**src/rtl/harmonica_rb_pkg.sv**
```systemverilog
// Shared types and constants for the register writeback stage.
// A writeback entry is one completed per-lane result headed for register_block.
package harmonica_rb_pkg;

    localparam int DATA_W    = 64;
    localparam int NUM_LANES = 8;
    localparam int REG_AW    = 4;
    localparam int WARP_W    = 3;
    localparam int NUM_SRC   = 2;
    localparam int CNT_W     = 16;

    localparam logic [CNT_W-1:0] CONFLICT_MAX = '1;

    // Lane i of data is data[i], i.e. bits [64i+63:64i] of the flattened bus.
    typedef struct packed {
        logic [WARP_W-1:0]                    warp;
        logic [REG_AW-1:0]                    rd;
        logic [NUM_LANES-1:0]                 mask;
        logic [NUM_LANES-1:0][DATA_W-1:0]     data;
    } wb_entry_t;

    typedef enum logic {
        WB_SRC_ALU = 1'b0,
        WB_SRC_LSU = 1'b1
    } wb_src_e;

endpackage

```
**src/rtl/wb_hold_slot.sv**
```systemverilog
// One-entry holding buffer for a single writeback source.
// A load in the same cycle as a clear wins, so a draining slot can refill without a bubble.
module wb_hold_slot
    import harmonica_rb_pkg::*;
(
    input  logic      clk,
    input  logic      rst_n,
    input  logic      load,
    input  logic      clear,
    input  wb_entry_t entry_in,
    output logic      full,
    output wb_entry_t entry
);

    logic      full_reg;
    wb_entry_t entry_reg;

    always_ff @(posedge clk) begin
        if (!rst_n) begin
            full_reg  <= 1'b0;
            entry_reg <= '0;
        end else if (load) begin
            full_reg  <= 1'b1;
            entry_reg <= entry_in;
        end else if (clear) begin
            full_reg  <= 1'b0;
        end
    end

    assign full  = full_reg;
    assign entry = entry_reg;

endmodule

```
**src/rtl/register_writeback.sv**
```systemverilog
// Writeback stage: buffers one ALU and one LSU result, arbitrates round-robin
// and issues at most one registered write per cycle into register_block.
module register_writeback
    import harmonica_rb_pkg::*;
(
    input  logic                        clk,
    input  logic                        rst_n,

    input  logic                        alu_valid,
    output logic                        alu_ready,
    input  logic [WARP_W-1:0]           alu_warp,
    input  logic [REG_AW-1:0]           alu_rd,
    input  logic [NUM_LANES-1:0]        alu_mask,
    input  logic [NUM_LANES*DATA_W-1:0] alu_data,

    input  logic                        lsu_valid,
    output logic                        lsu_ready,
    input  logic [WARP_W-1:0]           lsu_warp,
    input  logic [REG_AW-1:0]           lsu_rd,
    input  logic [NUM_LANES-1:0]        lsu_mask,
    input  logic [NUM_LANES*DATA_W-1:0] lsu_data,

    input  logic                        wb_stall,

    output logic [NUM_LANES-1:0]        write_en,
    output logic [REG_AW-1:0]           waddr,
    output logic [WARP_W-1:0]           wb_warp,
    output logic [DATA_W-1:0]           wdata_0,
    output logic [DATA_W-1:0]           wdata_1,
    output logic [DATA_W-1:0]           wdata_2,
    output logic [DATA_W-1:0]           wdata_3,
    output logic [DATA_W-1:0]           wdata_4,
    output logic [DATA_W-1:0]           wdata_5,
    output logic [DATA_W-1:0]           wdata_6,
    output logic [DATA_W-1:0]           wdata_7,
    output logic [CNT_W-1:0]            wb_conflict_cnt
);

    // Index 0 is the ALU, index 1 the LSU, matching wb_src_e.
    logic [NUM_SRC-1:0] src_valid;
    logic [NUM_SRC-1:0] src_ready;
    logic [NUM_SRC-1:0] accept;
    logic [NUM_SRC-1:0] full;
    logic [NUM_SRC-1:0] grant;
    wb_entry_t          slot_in  [NUM_SRC];
    wb_entry_t          slot_out [NUM_SRC];

    wb_entry_t          win_entry;
    wb_src_e            win_src;
    logic               any_grant;
    logic               conflict;

    logic [NUM_LANES-1:0]             write_en_reg;
    logic [REG_AW-1:0]                waddr_reg;
    logic [WARP_W-1:0]                wb_warp_reg;
    logic [NUM_LANES-1:0][DATA_W-1:0] wdata_reg;
    logic [CNT_W-1:0]                 conflict_cnt_reg;
    wb_src_e                          last_grant_reg;

    assign src_valid  = {lsu_valid, alu_valid};
    assign slot_in[0] = {alu_warp, alu_rd, alu_mask, alu_data};
    assign slot_in[1] = {lsu_warp, lsu_rd, lsu_mask, lsu_data};

    genvar gi;
    generate
        for (gi = 0; gi < NUM_SRC; gi++) begin : g_slot
            // Ready reads high through reset, but nothing is captured until rst_n releases.
            assign src_ready[gi] = !rst_n || !full[gi] || grant[gi];
            assign accept[gi]    = rst_n && src_valid[gi] && src_ready[gi];

            wb_hold_slot u_slot (
                .clk      (clk),
                .rst_n    (rst_n),
                .load     (accept[gi]),
                .clear    (grant[gi]),
                .entry_in (slot_in[gi]),
                .full     (full[gi]),
                .entry    (slot_out[gi])
            );
        end
    endgenerate

    assign alu_ready = src_ready[0];
    assign lsu_ready = src_ready[1];

    // Round-robin: on a tie the source that did not win last gets the port.
    always_comb begin
        grant = '0;
        if (!wb_stall) begin
            if (&full) begin
                if (last_grant_reg == WB_SRC_LSU) begin
                    grant[0] = 1'b1;
                end else begin
                    grant[1] = 1'b1;
                end
            end else begin
                grant = full;
            end
        end
    end

    assign any_grant = |grant;
    assign win_src   = grant[1] ? WB_SRC_LSU : WB_SRC_ALU;
    assign win_entry = grant[1] ? slot_out[1] : slot_out[0];
    assign conflict  = (&full) && !wb_stall;

    always_ff @(posedge clk) begin
        if (!rst_n) begin
            write_en_reg     <= '0;
            waddr_reg        <= '0;
            wb_warp_reg      <= '0;
            wdata_reg        <= '0;
            conflict_cnt_reg <= '0;
            last_grant_reg   <= WB_SRC_LSU;
        end else begin
            write_en_reg <= '0;
            if (any_grant) begin
                write_en_reg <= win_entry.mask;
                waddr_reg    <= win_entry.rd;
                wb_warp_reg  <= win_entry.warp;
                wdata_reg    <= win_entry.data;
                // An empty-mask entry is drained without costing its source a turn.
                if (win_entry.mask != '0) begin
                    last_grant_reg <= win_src;
                end
            end
            if (conflict && (conflict_cnt_reg != CONFLICT_MAX)) begin
                conflict_cnt_reg <= conflict_cnt_reg + 1'b1;
            end
        end
    end

    assign write_en        = write_en_reg;
    assign waddr           = waddr_reg;
    assign wb_warp         = wb_warp_reg;
    assign wb_conflict_cnt = conflict_cnt_reg;
    assign wdata_0         = wdata_reg[0];
    assign wdata_1         = wdata_reg[1];
    assign wdata_2         = wdata_reg[2];
    assign wdata_3         = wdata_reg[3];
    assign wdata_4         = wdata_reg[4];
    assign wdata_5         = wdata_reg[5];
    assign wdata_6         = wdata_reg[6];
    assign wdata_7         = wdata_reg[7];

endmodule
```
**config.mk**
```make
export PLATFORM = asap7
export DESIGN_NAME = register_writeback
export DESIGN_NICKNAME = d
export VERILOG_FILES = /design/src/rtl/harmonica_rb_pkg.sv /design/src/rtl/wb_hold_slot.sv /design/src/rtl/register_writeback.sv
export SDC_FILE = /design/constraint.sdc
export NUM_CORES = 2
export LEC_CHECK = 0
export BUFFER_PORTS_ARGS = -buffer_cell BUFx2_ASAP7_75t_R
export CAP_MARGIN = 20
export CORE_ASPECT_RATIO = 1.5
export CORE_MARGIN = 2
export CORE_UTILIZATION = 31
export CORNER = BC
export CTS_BUF_LIST = BUFx4_ASAP7_75t_R BUFx8_ASAP7_75t_R BUFx16f_ASAP7_75t_R
export DETAILED_ROUTE_END_ITERATION = 8
export GPL_TIMING_DRIVEN = 0
export SLEW_MARGIN = 20
export SYNTH_ARGS = -nofsm -noshare
export SYNTH_HDL_FRONTEND = slang
export SYNTH_SLANG_ARGS = --single-unit
```
**constraint.sdc**
```tcl
# times in ps, capacitances in fF
create_clock -name clk -period 200 [get_ports clk]
set_input_delay 40 -clock clk [delete_from_list [all_inputs] [get_ports clk]]
set_output_delay 40 -clock clk [all_outputs]
set_load 1 [all_outputs]
```
**asap7_excerpts/config.mk**
```make
# Some lines of asap7/config.mk
# The design's config.mk overrides what is set with ?=.
export DONT_USE_CELLS          = *x1p*_ASAP7* *xp*_ASAP7*
export DONT_USE_CELLS          += SDF* ICG*
export MIN_ROUTING_LAYER       ?= M2
export MIN_CLK_ROUTING_LAYER   ?= M4
export MAX_ROUTING_LAYER       ?= M7
```
**asap7_excerpts/tech.lef**
```lef
# Some lines of asap7/lef/asap7_tech_1x_201209.lef
LAYER M2
  TYPE ROUTING ;
  DIRECTION HORIZONTAL ;
  WIDTH 0.018 ;
  PITCH 0.045 0.036 ;
END M2
LAYER M3
  TYPE ROUTING ;
  DIRECTION VERTICAL ;
  PITCH 0.036 ;
  WIDTH 0.018 ;
END M3
LAYER M4
  TYPE ROUTING ;
  DIRECTION HORIZONTAL ;
  PITCH 0.048 ;
  WIDTH 0.024 ;
END M4
LAYER M5
  TYPE ROUTING ;
  DIRECTION VERTICAL ;
  PITCH 0.048 ;
  WIDTH 0.024 ;
END M5
LAYER M6
  TYPE ROUTING ;
  DIRECTION HORIZONTAL ;
  PITCH 0.064 ;
  WIDTH 0.032 ;
END M6
LAYER M7
  TYPE ROUTING ;
  DIRECTION VERTICAL ;
  PITCH 0.064 ;
  WIDTH 0.032 ;
  TYPE ROUTING ;
  DIRECTION VERTICAL ;
END M7
# Some lines of asap7/lef/asap7sc7p5t_28_R_1x_220121a.lef
SITE asap7sc7p5t
  CLASS CORE ;
  SIZE 0.054 BY 0.270 ;
END asap7sc7p5t
```
**asap7_excerpts/setRC.tcl**
```tcl
# Some lines of asap7/setRC.tcl
# Resistance in kohm and capacitance in fF, per um of wire. Final timing uses extracted values instead.
set_layer_rc -layer M2 -resistance 4.62311E-02 -capacitance 1.84542E-01
set_layer_rc -layer M3 -resistance 3.63251E-02 -capacitance 1.53955E-01
set_layer_rc -layer M4 -resistance 2.03083E-02 -capacitance 1.89434E-01
set_layer_rc -layer M5 -resistance 1.93005E-02 -capacitance 1.71593E-01
set_layer_rc -layer M6 -resistance 1.18619E-02 -capacitance 1.76146E-01
set_layer_rc -layer M7 -resistance 1.25311E-02 -capacitance 1.47030E-01
set_wire_rc -signal -resistance 3.23151E-02 -capacitance 1.73323E-01
set_wire_rc -clock -resistance 5.13971E-02 -capacitance 1.44549E-01
```
**asap7_excerpts/cells.lib**
```liberty
/* Parts of the Liberty data used for synthesis and timing (excerpt, values as in the source).
   Cells: for some kinds of gate, the type with the most instances after synthesis. Some cells of
   the worst setup path after synthesis are included. Some of that path's arcs have their delay
   table, in full. All files have the units and conditions of the first. Other cells, attributes and
   tables are omitted. */
/* asap7/lib/NLDM/asap7sc7p5t_AO_RVT_FF_nldm_211120.lib.gz */
library (asap7sc7p5t_AO_RVT_FF_nldm_211120) {
  delay_model : table_lookup;
  capacitive_load_unit (1,ff);
  leakage_power_unit : "1pW";
  time_unit : "1ps";
  voltage_unit : "1V";
  nom_temperature : 0;
  nom_voltage : 0.77;
  operating_conditions (PVT_0P77V_0C) {
    process : 1;
    temperature : 0;
    voltage : 0.77;
  }
  lu_table_template (delay_template_7x7_x1) {
    variable_1 : input_net_transition;
    variable_2 : total_output_net_capacitance;
  }
  cell (AO21x1_ASAP7_75t_R) {
    area : 0.08748;
    leakage_power () {
      value : 82.0151;
    }
    pin (Y) {
      direction : output;
      function : "(A1 * A2) + (B)";
      max_capacitance : 46.08;
    }
    pin (A1) {
      direction : input;
      capacitance : 0.620008;
    }
    pin (A2) {
      direction : input;
      capacitance : 0.634173;
    }
    pin (B) {
      direction : input;
      capacitance : 0.634463;
    }
  }
  cell (AO21x2_ASAP7_75t_R) {
    area : 0.10206;
    pin (Y) {
      direction : output;
      function : "(A1 * A2) + (B)";
      max_capacitance : 92.16;
      timing () {
        related_pin : "A2";
        timing_sense : positive_unate;
        timing_type : combinational;
        cell_rise (delay_template_7x7_x1) {
          index_1 ("5, 10, 20, 40, 80, 160, 320");
          index_2 ("1.44, 2.88, 5.76, 11.52, 23.04, 46.08, 92.16");
          values ( \
            "15.0702, 17.6039, 21.9583, 29.8937, 45.2308, 75.6512, 136.405", \
            "16.5757, 19.0694, 23.4483, 31.4018, 46.6684, 77.0979, 137.851", \
            "19.1779, 21.6981, 26.057, 33.9967, 49.3432, 79.7698, 140.532", \
            "22.9414, 25.502, 29.9545, 37.9342, 53.3079, 83.7399, 144.506", \
            "27.7747, 30.4032, 34.8592, 42.9282, 58.3882, 88.8906, 149.673", \
            "33.9105, 36.7729, 41.346, 49.4267, 64.6809, 95.2484, 156.081", \
            "41.2104, 44.4412, 49.3897, 57.6921, 73.0892, 103.37, 164.332" \
          );
        }
      }
    }
    pin (A1) {
      direction : input;
      capacitance : 0.619635;
    }
    pin (A2) {
      direction : input;
      capacitance : 0.635558;
    }
    pin (B) {
      direction : input;
      capacitance : 0.635811;
    }
  }
}
/* asap7/lib/NLDM/asap7sc7p5t_INVBUF_RVT_FF_nldm_220122.lib.gz */
library (asap7sc7p5t_INVBUF_RVT_FF_nldm_211120) {
  lu_table_template (delay_template_7x7_x1) {
    variable_1 : input_net_transition;
    variable_2 : total_output_net_capacitance;
  }
  cell (BUFx3_ASAP7_75t_R) {
    area : 0.08748;
    pin (Y) {
      direction : output;
      function : "A";
      max_capacitance : 92.16;
      timing () {
        related_pin : "A";
        timing_sense : positive_unate;
        timing_type : combinational;
        cell_rise (delay_template_7x7_x1) {
          index_1 ("5, 10, 20, 40, 80, 160, 320");
          index_2 ("1.44, 2.88, 5.76, 11.52, 23.04, 46.08, 92.16");
          values ( \
            "11.5991, 13.2707, 16.1685, 21.4832, 31.7658, 52.1587, 92.8633", \
            "13.1278, 14.7776, 17.6644, 22.9715, 33.2555, 53.6453, 94.3518", \
            "15.8255, 17.495, 20.3944, 25.6585, 35.9459, 56.3511, 97.0527", \
            "19.397, 21.1285, 24.0605, 29.4169, 39.6587, 60.0748, 100.767", \
            "24.01, 25.8579, 28.8689, 34.2457, 44.549, 64.9698, 105.804", \
            "29.7434, 31.8028, 35.0564, 40.4207, 50.6544, 71.1613, 111.883", \
            "36.184, 38.5544, 42.1955, 48.0169, 58.3653, 78.6883, 119.356" \
          );
        }
      }
    }
    pin (A) {
      direction : input;
      capacitance : 0.693513;
    }
  }
  cell (INVx1_ASAP7_75t_R) {
    area : 0.04374;
    leakage_power () {
      value : 32.6162;
    }
    pin (Y) {
      direction : output;
      function : "!A";
      max_capacitance : 46.08;
    }
    pin (A) {
      direction : input;
      capacitance : 0.683716;
    }
  }
}
/* asap7/lib/NLDM/asap7sc7p5t_SIMPLE_RVT_FF_nldm_211120.lib.gz */
library (asap7sc7p5t_SIMPLE_RVT_FF_nldm_250407) {
  cell (AND3x1_ASAP7_75t_R) {
    area : 0.08748;
    cell_leakage_power : 64.4823;
    leakage_power () {
      value : 64.4823;
    }
    pin (Y) {
      direction : output;
      function : "(A * B * C)";
      max_capacitance : 46.08;
    }
    pin (A) {
      direction : input;
      capacitance : 0.653322;
    }
    pin (B) {
      direction : input;
      capacitance : 0.612447;
    }
    pin (C) {
      direction : input;
      capacitance : 0.645417;
    }
  }
}
/* asap7/lib/NLDM/asap7sc7p5t_SEQ_RVT_FF_nldm_220123.lib */
library (asap7sc7p5t_SEQ_RVT_FF_nldm_220123) {
  lu_table_template (delay_template_7x7) {
    variable_1 : input_net_transition;
    variable_2 : total_output_net_capacitance;
  }
  cell (DFFHQNx1_ASAP7_75t_R) {
    area : 0.2916;
    leakage_power () {
      value : 150.698;
    }
    pin (QN) {
      direction : output;
      function : "IQN";
      max_capacitance : 46.08;
      timing () {
        related_pin : "CLK";
        timing_sense : non_unate;
        timing_type : rising_edge;
        cell_rise (delay_template_7x7) {
          index_1 ("5, 10, 20, 40, 80, 160, 320");
          index_2 ("0.72, 1.44, 2.88, 5.76, 11.52, 23.04, 46.08");
          values ( \
            "33.7549, 37.0862, 42.5329, 51.6495, 67.6078, 98.0141, 158.312", \
            "35.3278, 38.6193, 44.0722, 53.2093, 69.1807, 99.5755, 159.863", \
            "37.8917, 41.225, 46.6707, 55.7888, 71.7458, 102.15, 162.447", \
            "41.5975, 44.9369, 50.3807, 59.4977, 75.4545, 105.863, 166.15", \
            "46.4214, 49.7606, 55.2055, 64.3239, 80.2705, 110.691, 170.977", \
            "52.6827, 56.0193, 61.4665, 70.5944, 86.5556, 116.977, 177.287", \
            "60.1412, 63.481, 68.9239, 78.0464, 94.0076, 124.42, 184.711" \
          );
        }
      }
    }
    pin (CLK) {
      direction : input;
      capacitance : 0.52201;
    }
    pin (D) {
      direction : input;
      capacitance : 0.62135;
    }
    ff (IQN,IQNN) {
      clocked_on : "CLK";
      next_state : "!D";
    }
  }
}
```
=== Yosys cells after proc, flatten, opt, wreduce, memory -nomap -nowiden ===
Cells that the tools add are included.

* Flip-flop bits (word level): 1600
* Input port bits: 1059
* Output and inout port bits: 545
* Word-level logic and storage cells: 70

* Add/subtract/negate cells: 1
* Equality and inequality tests: 1
* Multiplexer cells: 10
* Reduce and logical (&&, ||, !) cells: 21

{| class="wikitable"
|+ Operators with widths
! operator !! count
|-
| 2-to-1 mux 527 bit || 1
|-
| adder 16 x 1 -> 16 bit, second input constant || 1
|-
| != test 16 bit, second input constant || 1
|-
| nonzero test 8 bit || 1
|-
| 2-to-1 mux 1 bit || 7
|-
| logical AND 1 bit || 6
|-
| AND reduction 2 bit || 3
|-
| logical NOT 1 bit || 4
|-
| logical OR 1 bit || 4
|-
| 2-to-1 mux 2 bit || 2
|-
| nonzero test 2 bit || 2
|-
| OR reduction 2 bit || 1
|}

=== Longest topological paths before layout ===
* Depth after elaboration: 6
* Gate-level depth with buffers: 9

=== Hierarchy ===
From an unflattened synthesis, not the netlist that was laid out.

* Cell total of the unflattened synthesis: 8619
* Area total of the unflattened synthesis: 1048.812 um2

{| class="wikitable"
|+ Modules (own cells, without submodules)
! module !! times used !! cells each !! area an instance (um2) !! sequential area each (um2)
|-
| wb_hold_slot || 2 || 2815 || 339.758 || 153.965
|-
| register_writeback || 1 || 2989 || 369.297 || 158.630
|}

=== Least setup slack after synthesis ===
OpenSTA, ideal clock, no wires.

* Path kind: register to register
* Start point: register last_grant_reg
* End point: register g_slot[1].u_slot.entry_reg (netlist bit g_slot[1].u_slot.entry[379])
* Data arrival time: 195.6 ps
* Data required time: 185.0 ps
* Path slack: -10.7 ps
* Cell stages (with the launch flop): 9
* Period minus slack after synthesis: 210.7 ps
* Cell sequence: DFFHQNx1 -> OR2x2 -> BUFx4f -> AO21x2 -> AND3x1 -> BUFx3 -> BUFx4f -> BUFx3 -> AO21x2

* Cells in the longest elaborated chain, start to end: 5

{| class="wikitable"
|+ RTL lines
! what !! RTL line !! source
|-
| start, declared || register_writeback.sv:58 || <nowiki>wb_src_e last_grant_reg;</nowiki>
|-
| start signal, assigned || register_writeback.sv:124 || <nowiki>last_grant_reg <= win_src;</nowiki>
|-
| 2-to-1 mux 1 bit || register_writeback.sv:91 || <nowiki>if (last_grant_reg == WB_SRC_LSU) begin</nowiki>
|-
| 2-to-1 mux 2 bit || register_writeback.sv:90 || <nowiki>if (&full) begin</nowiki>
|-
| 2-to-1 mux 2 bit || register_writeback.sv:89 || <nowiki>if (!wb_stall) begin</nowiki>
|-
| logical OR 1 bit || register_writeback.sv:68 || <nowiki>assign src_ready[gi] = !rst_n || !full[gi] || grant[gi];</nowiki>
|-
| logical AND 1 bit || register_writeback.sv:69 || <nowiki>assign accept[gi] = rst_n && src_valid[gi] && src_ready[gi];</nowiki>
|-
| end signal, assigned || wb_hold_slot.sv:24 || <nowiki>entry_reg <= entry_in;</nowiki>
|-
| end, declared || wb_hold_slot.sv:16 || <nowiki>wb_entry_t entry_reg;</nowiki>
|}

No other way between the ends.
A chain may end at the register's enable or synchronous reset.

=== Final worst setup path ===
* Start point: register last_grant_reg
* End point: register g_slot[1].u_slot.entry_reg (netlist bit g_slot[1].u_slot.entry[143])

The elaborated chain is that of the path after synthesis.

=== The excerpt's cells in the synthesized netlist ===
{| class="wikitable"
|+ Cells by type
! cell type !! count !! total area (um2)
|-
| AO21x1 || 1993 || 174.348
|-
| INVx1 || 1601 || 70.028
|-
| DFFHQNx1 || 1600 || 466.560
|-
| AND3x1 || 1062 || 92.904
|-
| AO21x2 || 101 || 10.308
|-
| BUFx3 || 31 || 2.712
|-
| types not in the excerpt (21) || 1221 || 114.745
|-
| total || 7609 || 931.604
|}

=== Slew, load and delay along the worst setup path after synthesis ===
OpenSTA, ideal clock, no wires.

* Path kind: register to register
* Launch clock arrival: 0.0 ps

{| class="wikitable"
|+ Arc by arc
! cell type !! pins !! edges !! input slew (ps) !! load (fF) !! cell delay (ps) !! arrival at the output (ps)
|-
| DFFHQNx1 || CLK->QN || rise->rise || 0.0 || 2.42 || 39.3 || 39.3
|-
| OR2x2 || A->Y || rise->rise || 23.2 || 1.09 || 18.9 || 58.2
|-
| BUFx4f || A->Y || rise->rise || 7.3 || 6.33 || 15.8 || 73.9
|-
| AO21x2 || A2->Y || rise->rise || 12.6 || 3.26 || 20.3 || 94.2
|-
| AND3x1 || C->Y || rise->rise || 13.8 || 3.00 || 25.7 || 119.9
|-
| BUFx3 || A->Y || rise->rise || 22.2 || 6.28 || 21.3 || 141.2
|-
| BUFx4f || A->Y || rise->rise || 15.9 || 6.93 || 18.6 || 159.8
|-
| BUFx3 || A->Y || rise->rise || 13.7 || 6.35 || 19.2 || 179.0
|-
| AO21x2 || A2->Y || rise->rise || 15.9 || 0.62 || 16.7 || 195.6
|}

* Data arrival time: 195.6 ps
* Data required time: 185.0 ps
* Path slack: -10.7 ps

==> results.ini <==
[power_and_ir_drop]
p_sw_share_pct=26.99
p_clk_share_pct=31.3
ir_drop_mv=9.634
finalPower_mw=28.98
p_comb_share_pct=22.2
power.density_cell_area_nw_per_um2=21060
p_switching_mw=7.823
leakage_nw=899.5
p_seq_share_pct=46.4
internal_power_mw=21.16

[synth]
ys_ff_latch=1600
yosysTopAreaCell=DFFHQNx1
synth_area_per_cell_um2=0.1224
synth_nets=8668
synth.distinct_cells=27
ys_seq_area_share_pct=50.08
synth.top_cell.area_share_pct=50.08
mappedNetlistArea_um2=931.6
yosys_warnings=1
yosys-top-cells-area=DFFHQNx1 50%, AO21x1 19%, AND3x1 10%
syn_inst=7609

[sta]
final.setup.worst_slack_ps=-67.22
slew_headroom_pct=71.24
rsz0062_at_grt=true
drv_slew=0
fin_crit_sh_pct=133.6
fin_skew_ps=10.53
max_clock_freq_mhz=3742
min_period_ps=267.2
worst_slew_pin_slew_ps=92.05
setup_violations=1586
finalHoldViolations=0

[global_routing]
grt_max_degree=28
overflow=0
grt_pass1_vias=78485
grtUsageTotal_pct=13.24
grt_pass1_wl_um=54260

[setup_path]
r2r-start=last_grant_reg$_SDFFE_PN1P_
startpoint=last_grant_reg$_SDFFE_PN1P_
rrSetupSlack_ps=-67
r2r-end=g_slot[1].u_slot.entry[143]$_SDFFE_PN0P_
critical_path.max_fanout=10
worstSetupPathType=flop to flop
end_kind=flop
reg2reg_depth=9
startpoint_type=flop
cp_data_arrival_time_ps=335
crit_required_ps=268

[die]
coreArea_um2=2990
die_w_um=48.76
ios=1604
row_count=248
die_area_um2=3469
die_h_um=71.14
start_util_pct=31.15

[finish]
n_antenna_cell=0
area_growth_pct=47.68
nets=14004
fin_cells=13629
layout-drive-gt1-share_pct=51.48
largest_reg_flops=1054
final.fill_count=13376
finalCoreUtilization_pct=46.01

[worst_hold_path]
hold_depth=4
hold_class=primary input to flop
hold_end=g_slot[1].u_slot.entry[242]$_SDFFE_PN0P_
hold_path_startpoint=lsu_data[242]

[flow_run]
maxCapViolations=0

[routing]
wl_m2_um=13560
remaining_drc_errors=0
dr.pass1.iters=6
avgRoutedWirePerCell_um=3.231
vias=99136
drt-total-wl_um=44040
ant_nets=0
avgViaCountPerCell=7.274
first_iter_violations=2483
wl_m3_um=20630
wl_m4_um=6897

[clocking]
clkSinkCount=1600
cts.path.max_buffers=3
h-tree-depth=3
cts_buffers=80
clock_latency_ps=82
cts_root_buffer=BUFx16f
cts_tree=built
clk_pin_slew_ps=14

[outcome]
violations=setup timing
status=complete, but fails checks

[placed_design]
dp_cells=9832
dp_worst_setup_slack_ps=-90.23
gp_congestion=0.6418
io_buffers=1602
dpl.hpwl_um=32750

cell type report:
type | count | area (um^2) | share of cell area, %
clock inverters | 33 | 3.426 | 0.2490
repair buffers | 5255 | 384.1 | 27.92
multi-input cells | 3763 | 347.9 | 25.28
flip-flops and latches | 1600 | 466.6 | 33.91
clock buffers | 112 | 31.84 | 2.315
well taps | 621 | 18.11 | 1.316
plain buffers | 643 | 53.79 | 3.910
inverters | 1602 | 70.09 | 5.094
logic make-up (layout without fill, tap and decap cells):
kind of cell / after synthesis / after routing / share of synthesized area [%]
AOI/OAI and AO/OA: 2646 / 2646 / 26.74
xor gates and xnor gates: 2 / 2 / 0.03443
buffers and inverters: 2246 / 7645 / 12.64
DFF: 1600 / 1600 / 50.08
and+or+nand+nor: 1115 / 1115 / 10.51
critical path: stages (launching register included):
cell and delay (ps):
DFFHQNx1 42, OR2x2 26, BUFx4f 20, AO21x2 23, NAND3x2 20, BUFx3 22
BUFx3 23, BUFx3 28, AND3x1 20, AO21x1 12
synthesized netlist by cell type:
| cell type | n |
|---|---|
| AO21x1 | 1993 |
| INVx1 | 1601 |
| DFFHQNx1 | 1600 |
| AND3x1 | 1062 |
| BUFx2 | 609 |
| OA211x2 | 527 |
| AO21x2 | 101 |
| BUFx3 | 31 |
| NAND2x1 | 16 |
| OAI21x1 | 15 |
| OR3x1 | 12 |
| OR2x2 | 6 |
| AND2x2 | 5 |
| AO32x1 | 5 |
| NOR2x1 | 5 |
| AND4x1 | 3 |
| OR4x1 | 3 |
| AOI21x1 | 2 |
| BUFx4f | 2 |
| BUFx6f | 2 |
| OA21x2 | 2 |
| XNOR2x2 | 2 |
| AND5x1 | 1 |
| AOI211x1 | 1 |
| INVx2 | 1 |
| NAND3x2 | 1 |
| NOR3x1 | 1 |
power by group through the flow:
stage          clock network, mW  registers [mW]  logic (mW)
2_1_floorplan                  0            13.8        3.10
3_3_place_gp                   0            13.8        4.53
3_5_place_dp                   0            13.9        4.56
4_1_cts                     9.11            13.5        5.51
5_1_grt                     9.40            13.5        6.63
6_report                    9.08            13.5        6.44
worst max path at each step:
stage	end	slack, ps	cells after the start
3_3_place_gp	wdata_1[5]$_SDFFE_PN0P_	-91	8
4_1_cts	lsu_ready	-95	6
3_5_place_dp	wdata_1[5]$_SDFFE_PN0P_	-90	8
2_1_floorplan	g_slot[1].u_slot.entry[438]$_SDFFE_PN0P_	-6	9
5_1_grt	lsu_ready	-73	5
6_report	g_slot[1].u_slot.entry[143]$_SDFFE_PN0P_	-67	9
placed cells by master (no fill, tap or decap), types with 15 or more instances in the layout:
cell	n
BUFx2	5734
AO21x1	1990
INVx1	1601
DFFHQNx1	1599
AND3x1	1061
OA211x2	527
AO21x2	104
BUFx16f	90
BUFx3	87
BUFx6f	43
BUFx4f	18
NAND2x1	16
OAI21x1	15
metal layers:
layer  part of all wire (%)  GRT usage (%)
M3                       47          26.73
M6                     0.13        0.07618
M5                      6.5          4.540
M7                    0.050              0
M2                       31          26.64
M4                       16          6.808
timing repair:
action                                   CTS  global route
setup buffers                             10            11
cloned                                     0            10
resized for setup                         42           136
hold endpoints to repair                1060          1054
endpoints found under the setup margin  2128          1712
hold buffers                            1998          1624
pin swaps                                  4             7
through the flow:
step           hold WS [ps]  setup TNS [ps]  area (um^2)
3_3_place_gp          40.08          -85933         1068
5_1_grt              -1.147          -83098         1376
3_5_place_dp          40.86          -88036         1068
4_1_cts              -45.05          -96179         1251
6_report              3.425          -68419         1376
2_1_floorplan         35.33          -565.2        933.3
(Power assumes the default switching activity.)
